==> src/rtl/fp_fma_special_pipe.sv <==
// fp_fma_special_pipe: two-stage classify/resolve of special operands for R = A*B + C
module fp_fma_special_pipe #(
  parameter int WIDTH = 32,
  parameter int EXP_WIDTH = 8,
  parameter int SIG_WIDTH = 23,
  parameter bit FTZ = 1'b0,
  parameter int TAG_WIDTH = 4
) (
  input  logic                 clk,
  input  logic                 rst,
  input  logic                 inValid,
  output logic                 inReady,
  input  logic [WIDTH-1:0]     A,
  input  logic [WIDTH-1:0]     B,
  input  logic [WIDTH-1:0]     C,
  input  logic [TAG_WIDTH-1:0] inTag,
  input  logic                 rmDown,
  output logic                 outValid,
  input  logic                 outReady,
  output logic                 isSpecial,
  output logic [WIDTH-1:0]     specResult,
  output logic                 invalid,
  output logic [TAG_WIDTH-1:0] outTag,
  output logic                 stickyInvalid,
  input  logic                 clrFlags
);
  typedef enum logic [2:0] {ZERO, SUB, NORM, INF, QNAN, SNAN} cls_t;
  localparam logic [WIDTH-1:0] QNAN_C = {1'b0, {EXP_WIDTH{1'b1}}, 1'b1, {(SIG_WIDTH-1){1'b0}}};
  function automatic cls_t classify(input logic [EXP_WIDTH-1:0] e, input logic [SIG_WIDTH-1:0] f);
    return &e ? (f == '0 ? INF : f[SIG_WIDTH-1] ? QNAN : SNAN) :
           |e ? NORM : (f == '0 || FTZ) ? ZERO : SUB;
  endfunction
  logic                 s1_valid, s1_sa, s1_sb, s1_rm;
  cls_t                 s1_ca, s1_cb, s1_cc;
  logic [WIDTH-1:0]     s1_c;
  logic [TAG_WIDTH-1:0] s1_tag;
  logic                 s2_load;
  logic                 sp, sc, any_snan, any_qnan, p_inf, p_zero, zero_inf, inf_cancel;
  logic                 r_spec, r_inv;
  logic [WIDTH-1:0]     r_res;
  assign s2_load = ~outValid | outReady;
  assign inReady = ~s1_valid | s2_load;
  // Rule priority is encoded by the order of the result ternary chain
  always_comb begin
    sp = s1_sa ^ s1_sb;
    sc = s1_c[WIDTH-1];
    any_snan = s1_ca == SNAN || s1_cb == SNAN || s1_cc == SNAN;
    any_qnan = s1_ca == QNAN || s1_cb == QNAN || s1_cc == QNAN;
    zero_inf = (s1_ca == INF && s1_cb == ZERO) || (s1_ca == ZERO && s1_cb == INF);
    p_inf = s1_ca == INF || s1_cb == INF;
    p_zero = s1_ca == ZERO || s1_cb == ZERO;
    inf_cancel = p_inf && s1_cc == INF && sp != sc;
    r_inv = any_snan | zero_inf | (~any_qnan & inf_cancel);
    r_spec = any_snan | any_qnan | p_inf | p_zero | (s1_cc == INF);
    r_res = (any_snan | zero_inf | any_qnan | inf_cancel) ? QNAN_C :
            p_inf ? {sp, {EXP_WIDTH{1'b1}}, {SIG_WIDTH{1'b0}}} :
            s1_cc == INF ? s1_c :
            (p_zero && s1_cc == ZERO) ? {(sp == sc) ? sp : s1_rm, {(WIDTH-1){1'b0}}} :
            p_zero ? s1_c : '0;
  end
  always_ff @(posedge clk) begin
    if (rst) begin
      s1_valid <= 1'b0;
      s1_sa <= 1'b0;
      s1_sb <= 1'b0;
      s1_rm <= 1'b0;
      s1_ca <= ZERO;
      s1_cb <= ZERO;
      s1_cc <= ZERO;
      s1_c <= '0;
      s1_tag <= '0;
      outValid <= 1'b0;
      isSpecial <= 1'b0;
      specResult <= '0;
      invalid <= 1'b0;
      outTag <= '0;
      stickyInvalid <= 1'b0;
    end else begin
      if (inReady) begin
        s1_valid <= inValid;
        s1_sa <= A[WIDTH-1];
        s1_sb <= B[WIDTH-1];
        s1_rm <= rmDown;
        s1_ca <= classify(A[WIDTH-2 -: EXP_WIDTH], A[SIG_WIDTH-1:0]);
        s1_cb <= classify(B[WIDTH-2 -: EXP_WIDTH], B[SIG_WIDTH-1:0]);
        s1_cc <= classify(C[WIDTH-2 -: EXP_WIDTH], C[SIG_WIDTH-1:0]);
        s1_c <= C;
        s1_tag <= inTag;
      end
      if (s2_load) begin
        outValid <= s1_valid;
        isSpecial <= s1_valid & r_spec;
        specResult <= s1_valid ? r_res : '0;
        invalid <= s1_valid & r_inv;
        outTag <= s1_valid ? s1_tag : '0;
      end
      // A flag raised in the same cycle as a clear must survive
      stickyInvalid <= (outValid & outReady & invalid) | (stickyInvalid & ~clrFlags);
    end
  end
endmodule
==> config.mk <==
export PLATFORM = asap7
export DESIGN_NAME = fp_fma_special_pipe
export DESIGN_NICKNAME = d
export VERILOG_FILES = /design/src/rtl/fp_fma_special_pipe.sv
export SDC_FILE = /design/constraint.sdc
export NUM_CORES = 1
export LEC_CHECK = 0
export BUFFER_PORTS_ARGS = -buffer_cell BUFx2_ASAP7_75t_R
export CAP_MARGIN = 20
export CELL_PAD_IN_SITES_DETAIL_PLACEMENT = 1
export CELL_PAD_IN_SITES_GLOBAL_PLACEMENT = 2
export CORE_MARGIN = 1
export CORE_UTILIZATION = 35
export CORNER = TC
export DETAILED_ROUTE_END_ITERATION = 7
export GPL_ROUTABILITY_DRIVEN = 1
export PLACE_DENSITY = 0.85
export SLEW_MARGIN = 20
export SYNTH_ARGS = -nofsm -noshare
export SYNTH_HDL_FRONTEND = slang
export SYNTH_SLANG_ARGS = --single-unit
==> constraint.sdc <==
# times in ps, capacitances in fF
create_clock -name clk -period 520 [get_ports clk]
set_input_delay 78 -clock clk [delete_from_list [all_inputs] [get_ports clk]]
set_output_delay 78 -clock clk [all_outputs]
set_load 1 [all_outputs]
==> summary.txt, run 1 <==
Timing
  – Setup_tns: 0 ps
  – Relative slew slack: 0.5593
  – Final Hold Vio Count: 0
  – Fin crit share: 0.8133
  – Setup ws final: 97.08 ps
  – Hold WS: 34.95 ps
  – Final min period: 422.9 ps
  – Final Max Tran Viols: 0
  – Tightest Pin Transition: 141.0 ps
  – Unrepaired setup endpoints after global routing: no
  – Achievable Freq: 2.364 GHz
  – Final setup viols: 0
  – Final Skew: 4.860 ps

Clock network
  – CTS Root Cell: BUFx4
  – Post-CTS resize count: 0
  – Total CTS buffers: 9
  – Number of post-CTS setup repair buffers: 0
  – Clock buffer depth: 2
  – Skew-Pair Late Insertion Delay: 66 ps
  – Depth of the CTS H-tree: 3
  – CTS clk-pin slew, worst paths: 29 ps
  – CTS tree: done
  – Clk sinks: 89
  – Hold_buf cts: 0

Job
  – Maxcap violations: 0

Critical path
  – Setup CP Type: flip-flop to primary output
  – Worst Setup Start Kind: flip-flop
  – Worst Path Buf+Inv: 2
  – Worst endpoint required time: 442 ps
  – CP cell instances: OR2x2 > NOR2x1 > INVx2 > BUFx2
  – CP Capture Type: primary output
  – Slowest Stage Delay on Critical Path: 91 ps
  – Max FO, Critical Path: 17
  – Delay-heaviest family, CP: simple AND/OR/NAND/NOR gates
  – CP max-delay cell: DFFHQNx1
  – WP data arrival: 345 ps

Finish
  – Post-route cell area: 72.33 µm²
  – Util after Layout: 0.4435
  – Layout cell share with drive strength beyond 1: 0.4382
  – Diodes inserted: 0
  – Syn-to-layout area delta: 24.37%
  – Layout Nets: 667

Pwr
  – LEAKAGE: 63.49 nW
  – Peak supply drop: 1.958 mV
  – Pwr Density: 5666 mW/mm²

Yosys
  – Sequential area share after synthesis: 0.4462
  – Yosys warning total: 1
  – Post-Syn Nets: 532
  – Cells after synthesis: 426
  – Average cell area after synthesis: 0.1365 µm²
  – Seq cells post-synth: 89
  – Mapped Area: 58.16 µm²
  – Distinct cells, synth: 37

Die
  – DIE WIDTH: 14.89 µm
  – Die area: 221.7 µm²
  – Die Y: 14.89 µm
  – FP Rows: 47
  – # IOs: 147
  – Core ar.: 163.1 µm²
  – Initial core utilization: 0.3566

Routing
  – Antenna-violating nets left: 0
  – Wire per inst: 2.000 µm
  – Vias per Instance: 6.759
  – DR vias: 4461
  – DRC viols: 0
  – Initial DRC count: 87
  – WL final: 1320 µm
  – Drt first pass iters: 3

Min path
  – Worst Hold Class: input port to flip-flop

Global routing
  – Global route hottest layer: M2
  – Vias in the first global route: 4518
  – Total gr overflow: 0
  – GRT Total Usage: 0.07244
  – M4 usage: 0.03649
  – Global-route wire length before repair: 2114 µm
  – M2 track demand over resource: 0.1529
  – Grt M3 use: 0.1349
  – Largest net degree at the start of global routing: 49

Place
  – Placer congestion estimate: 0.5836
  – Port Buffer Count: 146
  – Detailed Place HPWL: 1052 µm
  – Dpl cell area: 69.60 µm²
  – Post-place setup slack: 149.9 ps

Run status
  – Status: finished, final reports clean
==> cells by family after synthesis <==
family / Yosys count / synth area share
and+or+nand+nor: 131 / 0.2143
AOI/OAI and AO/OA: 114 / 0.2422
xor gates and xnor gates: 3 / 0.008273
buffers and inverters: 89 / 0.08899
DFF: 89 / 0.4462
==> synth_stat cells <==
cell type | number | area (µm²)
AND2x2 | 5 | 0.4374
AND3x1 | 3 | 0.2624
AND3x2 | 1 | 0.1021
AND4x1 | 3 | 0.3062
AND4x2 | 1 | 0.1166
AND5x1 | 4 | 0.4666
AO21x1 | 10 | 0.8748
AO221x1 | 3 | 0.4374
AO22x1 | 3 | 0.3937
AO32x1 | 2 | 0.2333
AO33x2 | 3 | 0.4374
AOI211x1 | 3 | 0.5249
AOI21x1 | 13 | 1.516
BUFx12f | 2 | 0.5249
BUFx2 | 23 | 1.677
BUFx3 | 1 | 0.08748
BUFx6f | 1 | 0.1458
DFFHQNx1 | 89 | 25.95
INVx1 | 60 | 2.624
INVx2 | 2 | 0.1166
NAND2x1 | 41 | 3.587
NAND2x2 | 1 | 0.1458
NAND3x1 | 1 | 0.1604
NOR2x1 | 7 | 0.6124
NOR2x2 | 1 | 0.1458
OA211x2 | 43 | 5.016
OA21x2 | 5 | 0.5103
OA33x2 | 2 | 0.2916
OAI21x1 | 3 | 0.3499
OAI22x1 | 24 | 3.499
OR2x2 | 12 | 1.050
OR3x1 | 22 | 1.925
OR3x2 | 1 | 0.1021
OR4x1 | 15 | 1.531
OR4x2 | 1 | 0.1166
OR5x1 | 12 | 1.400
XNOR2x2 | 3 | 0.4811
==> metal layers <==
| layer | vias to the layer above | share of wire | wire [µm] |
|---|---|---|---|
| M7 | - | 0 | 0 |
| M2 | 2365 | 0.40 | 530 |
| M5 | 0 | 0.052 | 69 |
| M3 | 232 | 0.45 | 596 |
| M6 | 0 | 0 | 0 |
| M4 | 74 | 0.093 | 123 |
| M1 | 1790 | - | - |
==> through the flow <==
step	power [mW]	std cells
finish	0.4098	660
global route	0.4210	660
CTS	0.4126	660
detailed placement	0.2664	644
global placement	0.2657	644
floorplan	0.2478	426
==> report_power, final <==
part           internal, mW  switching (mW)
sequential            0.207         0.00689
clock                0.0767          0.0756
combinational        0.0243          0.0191
==> path summary, 6_finish.rpt <==
check        startpoint              to  slack, ps  cells after the start
min             inValid        s1_valid         35                      2
max reg2reg    outValid        s1_cb[1]        172                      6
max            outValid         inReady         97                      4
min reg2reg    s1_c[19]  specResult[19]         50                      1
==> registers in the layout, summed over array words and instances, names as in the netlist, 3 cells and up <==
| register | flops |
|---|---|
| s1_cc | 3 |
| specResult | 32 |
| s1_c | 32 |
| s1_tag | 4 |
| outTag | 4 |
| s1_ca | 3 |
| s1_cb | 3 |
==> worst reg2reg max path, stage by stage (launching register included) <==
cell and delay [ps]:
DFFHQNx1 94, OR2x2 53, NOR2x1 65, BUFx3 55
AOI21x1 23, AO22x1 26, AND2x2 19
==> cells in the final DEF, fill, tap and decap left out, types with 3 or more instances in the layout <==
cell type / Yosys / final
OAI22x1: 24 / 24
AND3x1: 3 / 3
DFFHQNx1: 89 / 89
AO21x1: 10 / 10
BUFx3: 1 / 4
OR3x1: 22 / 22
OR2x2: 12 / 12
OAI21x1: 3 / 3
AND5x1: 4 / 4
BUFx2: 23 / 147
OR5x1: 12 / 12
AND4x1: 3 / 3
XNOR2x2: 3 / 3
OA21x2: 5 / 5
NAND2x1: 41 / 41
BUFx4: 0 / 9
OA211x2: 43 / 43
AND2x2: 5 / 5
INVx1: 60 / 60
AOI21x1: 13 / 13
AO22x1: 3 / 3
OR4x1: 15 / 15
AO221x1: 3 / 3
AO33x2: 3 / 3
AOI211x1: 3 / 3
NOR2x1: 7 / 7
==> cell type report <==
type	count	area [µm²]
fillers	1070	90.76
multi-input cells	248	27.03
flip-flops and latches	89	25.95
well taps	94	2.741
clock buffers	12	1.866
repair buffers	151	11.14
clock inverters	4	0.8602
inverters	62	2.741
(Power assumes the default switching activity.)
==> run 2: changes to the inputs <==
CORE_UTILIZATION = 33   (was 35)
PLACE_DENSITY = 0.81   (was 0.85)
clock period = 440 ps   (was 520 ps; I/O delays follow)
==> run 2 against run 1 <==
Net effect: worst setup slack lost 16 ps; critical path type unchanged; highest routed layer unchanged; sequential share of layout area grew 0.080 points; global-route usage shrank 0.10 points; sequential cell count is the same.
==> summary.txt, run 2 (synthesis results as in run 1) <==
Run status
  – Status: finished, final reports clean

Finish
  – Syn-to-layout area delta: 24.09%
  – Diodes inserted: 0 (unchanged)
  – Layout cell share with drive strength beyond 1: 0.4382 (unchanged)
  – Commonest cells after routing, fill and taps aside: 147 x BUFx2, 89 x DFFHQNx1, 60 x INVx1
  – Largest regs: s1_c: 32 flops, specResult: 32 flops
  – Layout Nets: 667 (unchanged)
  – Most common cell after layout, fill and taps aside: BUFx2

Clock network
  – Clk sinks: 89 (unchanged)
  – Total CTS buffers: 9 (unchanged)
  – CTS tree: done
  – Post-CTS resize count: 0 (unchanged)
  – Skew-Pair Late Insertion Delay: 66 ps (about the same)
  – Depth of the CTS H-tree: 3 (unchanged)
  – CTS clk-pin slew, worst paths: 29 ps (about the same)
  – CTS Root Cell: BUFx4
  – Number of post-CTS setup repair buffers: 0 (unchanged)
  – Hold_buf cts: 0 (unchanged)
  – Clock buffer depth: 2 (unchanged)

Routing
  – WL final: 1348 µm (+2.1%)
  – DR vias: 4424 (-0.83%)
  – WL M3: 610 µm (+2.3%)
  – Wl on M2: 548 µm (+3.4%)
  – DRC viols: 0 (unchanged)
  – Wire per inst: 2.036 µm (+1.8%)
  – Initial DRC count: 125 (+44%)
  – Uppermost layer routed: M5
  – Drt first pass iters: 4 (+1)
  – Antenna-violating nets left: 0 (unchanged)
  – Vias per Instance: 6.683 (-1.1%)
  – Routed wl M4: 123 µm (unchanged)

Timing
  – Final setup viols: 0 (unchanged)
  – Final Max Tran Viols: 0 (unchanged)
  – Final Hold Vio Count: 0 (unchanged)
  – Final min period: 358.8 ps
  – Fin crit share: 0.8154
  – Final Skew: 4.994 ps (+0.1342 ps)
  – Unrepaired setup endpoints after global routing: no
  – Setup_tns: 0 ps (unchanged)
  – Achievable Freq: 2.787 GHz
  – Hold WS: 22.42 ps (-12.53 ps)
  – Relative slew slack: 0.4817 (-0.07762)
  – Tightest Pin Transition: 165.9 ps (+24.84 ps)

Global routing
  – Vias in the first global route: 4554 (+0.80%)
  – Largest net degree at the start of global routing: 57 (+16%)
  – Global-route wire length before repair: 2151 µm (+1.8%)
  – GRT Total Usage: 0.07139 (-0.001047)
  – Total gr overflow: 0 (unchanged)

Pwr
  – LEAKAGE: 63.78 nW (+0.44%)
  – Final Power: 0.5008 mW (+22%)
  – Clk pwr share: 0.392 (+0.021)
  – Switching part of the total power: 0.2332 (-0.01452)
  – Sequential share of power: 0.506 (-0.017)
  – Peak supply drop: 2.025 mV (+3.4%)
  – Total internal power: 0.3840 mW (+25%)
  – Combinational power share: 0.102 (-0.004)
  – Sw Pwr: 0.1168 mW (+15%)
  – Pwr Density: 6939 mW/mm² (+22%)

Place
  – Detailed Place HPWL: 1071 µm (+1.7%)
  – Port Buffer Count: 146 (unchanged)
  – Placer congestion estimate: 0.5799 (-0.63%)

Job
  – Maxcap violations: 0 (unchanged)

Min path
  – Hold path depth: 2 (unchanged)
  – Worst Hold Class: input port to flip-flop

Critical path
  – Worst Setup Start Kind: flip-flop
  – Worst endpoint required time: 374 ps (-68 ps)
  – Register-to-Register Path Depth: 5 (-1)
  – CP Capture Type: primary output
  – WP data arrival: 293 ps (-52 ps)
  – Setup CP Type: flip-flop to primary output
  – Max FO, Critical Path: 13 (-4)

Die
  – Core ar.: 171.5 µm² (+5.1%)
  – FP Rows: 48 (+2.1%)
  – DIE WIDTH: 15.28 µm (+2.6%)
  – Die area: 233.3 µm² (+5.2%)
  – Die Y: 15.28 µm (+2.6%)
  – # IOs: 147 (unchanged)
  – Initial core utilization: 0.3392 (-0.01741)
## run 2: cell count changes in the layout (fill, tap and decap cells not counted)
| cell | change |
|---|---|
| INVx3 | +1 |
| BUFx3 | +1 |
| CKINVDCx5p33 | -1 |
| BUFx24 | +1 |
| CKINVDCx6p67 | -1 |
| BUFx6f | -1 |
## run 2: layer usage
layer,vias to the layer above,track usage
M1,1790,-
M2,2326,0.1538
M3,232,0.1364
M4,76,0.03126
M5,0,0.02895
M6,0,0
M7,-,0
## run 2: critical path: stages (launching register included)
cell      delay (ps)
DFFHQNx1          96
OR2x2             52
NOR2x1            27
INVx2             25
BUFx2             26
## run 2: path summary, 6_finish.rpt
kind,startpoint,end,slack (ps)
max,outValid,inReady,81
min,inValid,s1_valid,22
max reg2reg,outValid,s1_tag[0],104
min reg2reg,s1_c[17],specResult[17],50
## run 2: through the flow
step,worst slack [ps],cells,area [µm²],util
5_1_grt,65.37,662,72.17,0.4209
3_3_place_gp,98.14,646,69.60,0.4060
2_1_floorplan,153.3,426,58.16,-
6_report,81.24,662,72.17,0.4209
4_1_cts,78.31,662,72.17,0.4209
3_5_place_dp,93.67,646,69.60,0.4060
## run 2: area by class of cell
class	instances	area (µm²)
clock buffers	13	2.304
flip-flops and latches	89	25.95
multi-input cells	248	27.03
repair buffers	151	11.08
clock inverters	3	0.2624
inverters	62	2.741
well taps	96	2.799
fillers	1093	99.29
## run 2: power by group through the flow
stage | Combinational (mW) | Sequential, mW | Clock (mW)
2_1_floorplan | 0.0313 | 0.262 | 0
3_3_place_gp | 0.0509 | 0.263 | 0
3_5_place_dp | 0.0517 | 0.263 | 0
4_1_cts | 0.0518 | 0.254 | 0.198
5_1_grt | 0.0543 | 0.254 | 0.205
6_report | 0.0513 | 0.253 | 0.196
==> run 3: changes to the inputs <==
CORE_UTILIZATION = 29   (was 33)
PLACE_DENSITY = 0.76   (was 0.81)
clock period = 327 ps   (was 440 ps; I/O delays follow)
==> run 3 against run 2 <==
Net effect: worst hold slack lost 11 ps; worst setup slack worse by 65 ps; critical path depth is 1 higher; non-clock buffer count up 8; sequential cell count stayed put; combinational power up 42%; critical endpoint unchanged; largest power group unchanged.
==> summary.txt, run 3 (synthesis results as in run 1) <==
Run status
  – Status: finished, final reports clean

Critical path
  – Register-to-Register Path Depth: 7 (+2)
  – WP data arrival: 262 ps (-31 ps)
  – Max FO, Critical Path: 16 (+3)
  – RR Startpoint: s1_cb[0]
  – CP Capture Type: primary output
  – Setup CP Type: flip-flop to primary output
  – Worst endpoint required time: 278 ps (-96 ps)
  – R2R setup slack: 27 ps (-77 ps)
  – RR Endpoint: specResult[7]
  – Worst Setup Start Kind: flip-flop

Routing
  – Antenna-violating nets left: 0 (unchanged)
  – Drt first pass iters: 4 (unchanged)
  – Routed wl M4: 134 µm (+8.9%)
  – Initial DRC count: 74 (-41%)
  – DRC viols: 0 (unchanged)
  – Wire per inst: 2.032 µm (-0.19%)
  – Wl on M2: 537 µm (-2.0%)
  – DR vias: 4440 (+0.36%)
  – WL M3: 619 µm (+1.5%)
  – Vias per Instance: 6.549 (-2.0%)
  – WL final: 1378 µm (+2.2%)

Min path
  – Worst Hold Endpoint: s1_cc[2]
  – HP Start: rst
  – Hold path depth: 2 (unchanged)
  – Worst Hold Class: input port to flip-flop

Place
  – Port Buffer Count: 146 (unchanged)
  – Placed insts: 659 (+2.0%)
  – Placer congestion estimate: 0.5683 (-2.0%)
  – Detailed Place HPWL: 1077 µm (+0.55%)

Timing
  – Final Hold Vio Count: 0 (unchanged)
  – Final setup viols: 0 (unchanged)
  – Final Skew: 4.585 ps (-0.4082 ps)
  – Final Max Tran Viols: 0 (unchanged)
  – Unrepaired setup endpoints after global routing: no
  – Tightest Pin Transition: 109.2 ps (-56.67 ps)
  – Fin crit share: 0.9503
  – Relative slew slack: 0.6588 (+0.1771)
  – Final min period: 310.8 ps
  – Setup_tns: 0 ps (unchanged)
  – Achievable Freq: 3.218 GHz
  – Hold WS: 11.22 ps (-11.21 ps)

Die
  – Core ar.: 197.9 µm² (+15%)
  – FP Rows: 52 (+8.3%)
  – Die Y: 16.16 µm (+5.8%)
  – # IOs: 147 (unchanged)
  – Die area: 261.2 µm² (+12%)
  – DIE WIDTH: 16.16 µm (+5.8%)
  – Initial core utilization: 0.2939 (-0.04529)

Finish
  – Non-Filler Instances: 678 (+2.4%)
  – Multi-input gate area: 27.18 µm² (+0.54%)
  – Storage element area: 25.97 µm² (about the same)
  – Diodes inserted: 0 (unchanged)
  – Commonest cells after routing, fill and taps aside: 149 x BUFx2, 88 x DFFHQNx1, 60 x INVx1
  – Most common cell after layout, fill and taps aside: BUFx2
  – Layout cell share with drive strength beyond 1: 0.4495 (+0.01131)
  – Syn-to-layout area delta: 25.19%
  – Largest regs: s1_c: 32 flops, specResult: 32 flops
  – Fill count: 1208 (+11%)
  – Layout Nets: 675 (+1.2%)

Global routing
  – Global route hottest layer: M2
  – GRT Total Usage: 0.06427 (-0.007123)
  – Global-route wire length before repair: 2185 µm (+1.6%)
  – Grt M3 use: 0.1192 (-0.01727)
  – Total gr overflow: 0 (unchanged)
  – Largest net degree at the start of global routing: 59 (+3.5%)
  – M2 track demand over resource: 0.1335 (-0.02032)
  – M4 usage: 0.03153 (+0.0002647)
  – Vias in the first global route: 4574 (+0.44%)

Pwr
  – LEAKAGE: 64.55 nW (+1.2%)
  – Peak supply drop: 2.036 mV (+0.52%)
  – Final Power: 0.5940 mW (+19%)
  – Pwr Density: 8158 mW/mm² (+18%)

Clock network
  – Clock buffer depth: 2 (unchanged)
  – Skew-Pair Late Insertion Delay: 66 ps (about the same)
  – CTS tree: done
  – CTS Root Cell: BUFx4
  – Depth of the CTS H-tree: 3 (unchanged)
  – CTS clk-pin slew, worst paths: 28 ps (about the same)
  – Clk sinks: 89 (unchanged)
  – Total CTS buffers: 9 (unchanged)

Job
  – Maxcap violations: 0 (unchanged)
run 3: timing repair:
action,in CTS,in global routing
pin swaps,0,0
resized for setup,3,2
setup buffers,1,0
cloned,0,1
endpoints found under the setup margin,1,1
endpoints found under the hold margin,0,1
hold buffers,0,1
run 3: layer usage:
layer / part of all wire / up-vias
M7: 0 / -
M6: 0 / 0
M5: 0.063 / 0
M4: 0.097 / 81
M3: 0.45 / 247
M2: 0.39 / 2306
M1: - / 1806
run 3: worst max-delay path, cell delays in order (launching register included):
cell,delay [ps]
DFFHQNx1,61
OR2x6,37
NOR2x2,18
BUFx10,30
INVx3,16
BUFx2,23
run 3: area by class of cell:
type / count / share of cell area
clock buffer: 11 / 0.01462
clock inverter: 5 / 0.009411
inverter: 62 / 0.03785
multi-input combinational: 248 / 0.3732
sequential: 89 / 0.3566
tap: 104 / 0.04165
timing repair buffer: 159 / 0.1666
run 3: worst max path at each step:
stage	end	slack, ps	from
3_3_place_gp	specResult[18]	35	s1_cb[0]
3_5_place_dp	specResult[17]	31	s1_cb[0]
5_1_grt	inReady	3	outValid
6_report	inReady	16	outValid
2_1_floorplan	specResult[10]	40	s1_cb[0]
4_1_cts	inReady	0.2	outValid
run 3: power by group:
part	total [mW]	switching, mW	internal, mW
combinational	0.0727	0.0320	0.0406
sequential	0.340	0.0103	0.330
clock	0.181	0.117	0.0647
total	0.594	0.159	0.435
run 3: metrics by stage:
| step | worst slack (ps) | utilization | instance area, µm² |
|---|---|---|---|
| 3_5_place_dp | 31.36 | 0.3566 | 70.57 |
| 3_3_place_gp | 35.14 | 0.3566 | 70.57 |
| 6_report | 16.25 | 0.3680 | 72.81 |
| 4_1_cts | 0.1978 | 0.3667 | 72.56 |
| 5_1_grt | 3.034 | 0.3680 | 72.81 |
| 2_1_floorplan | 40.35 | - | 58.16 |
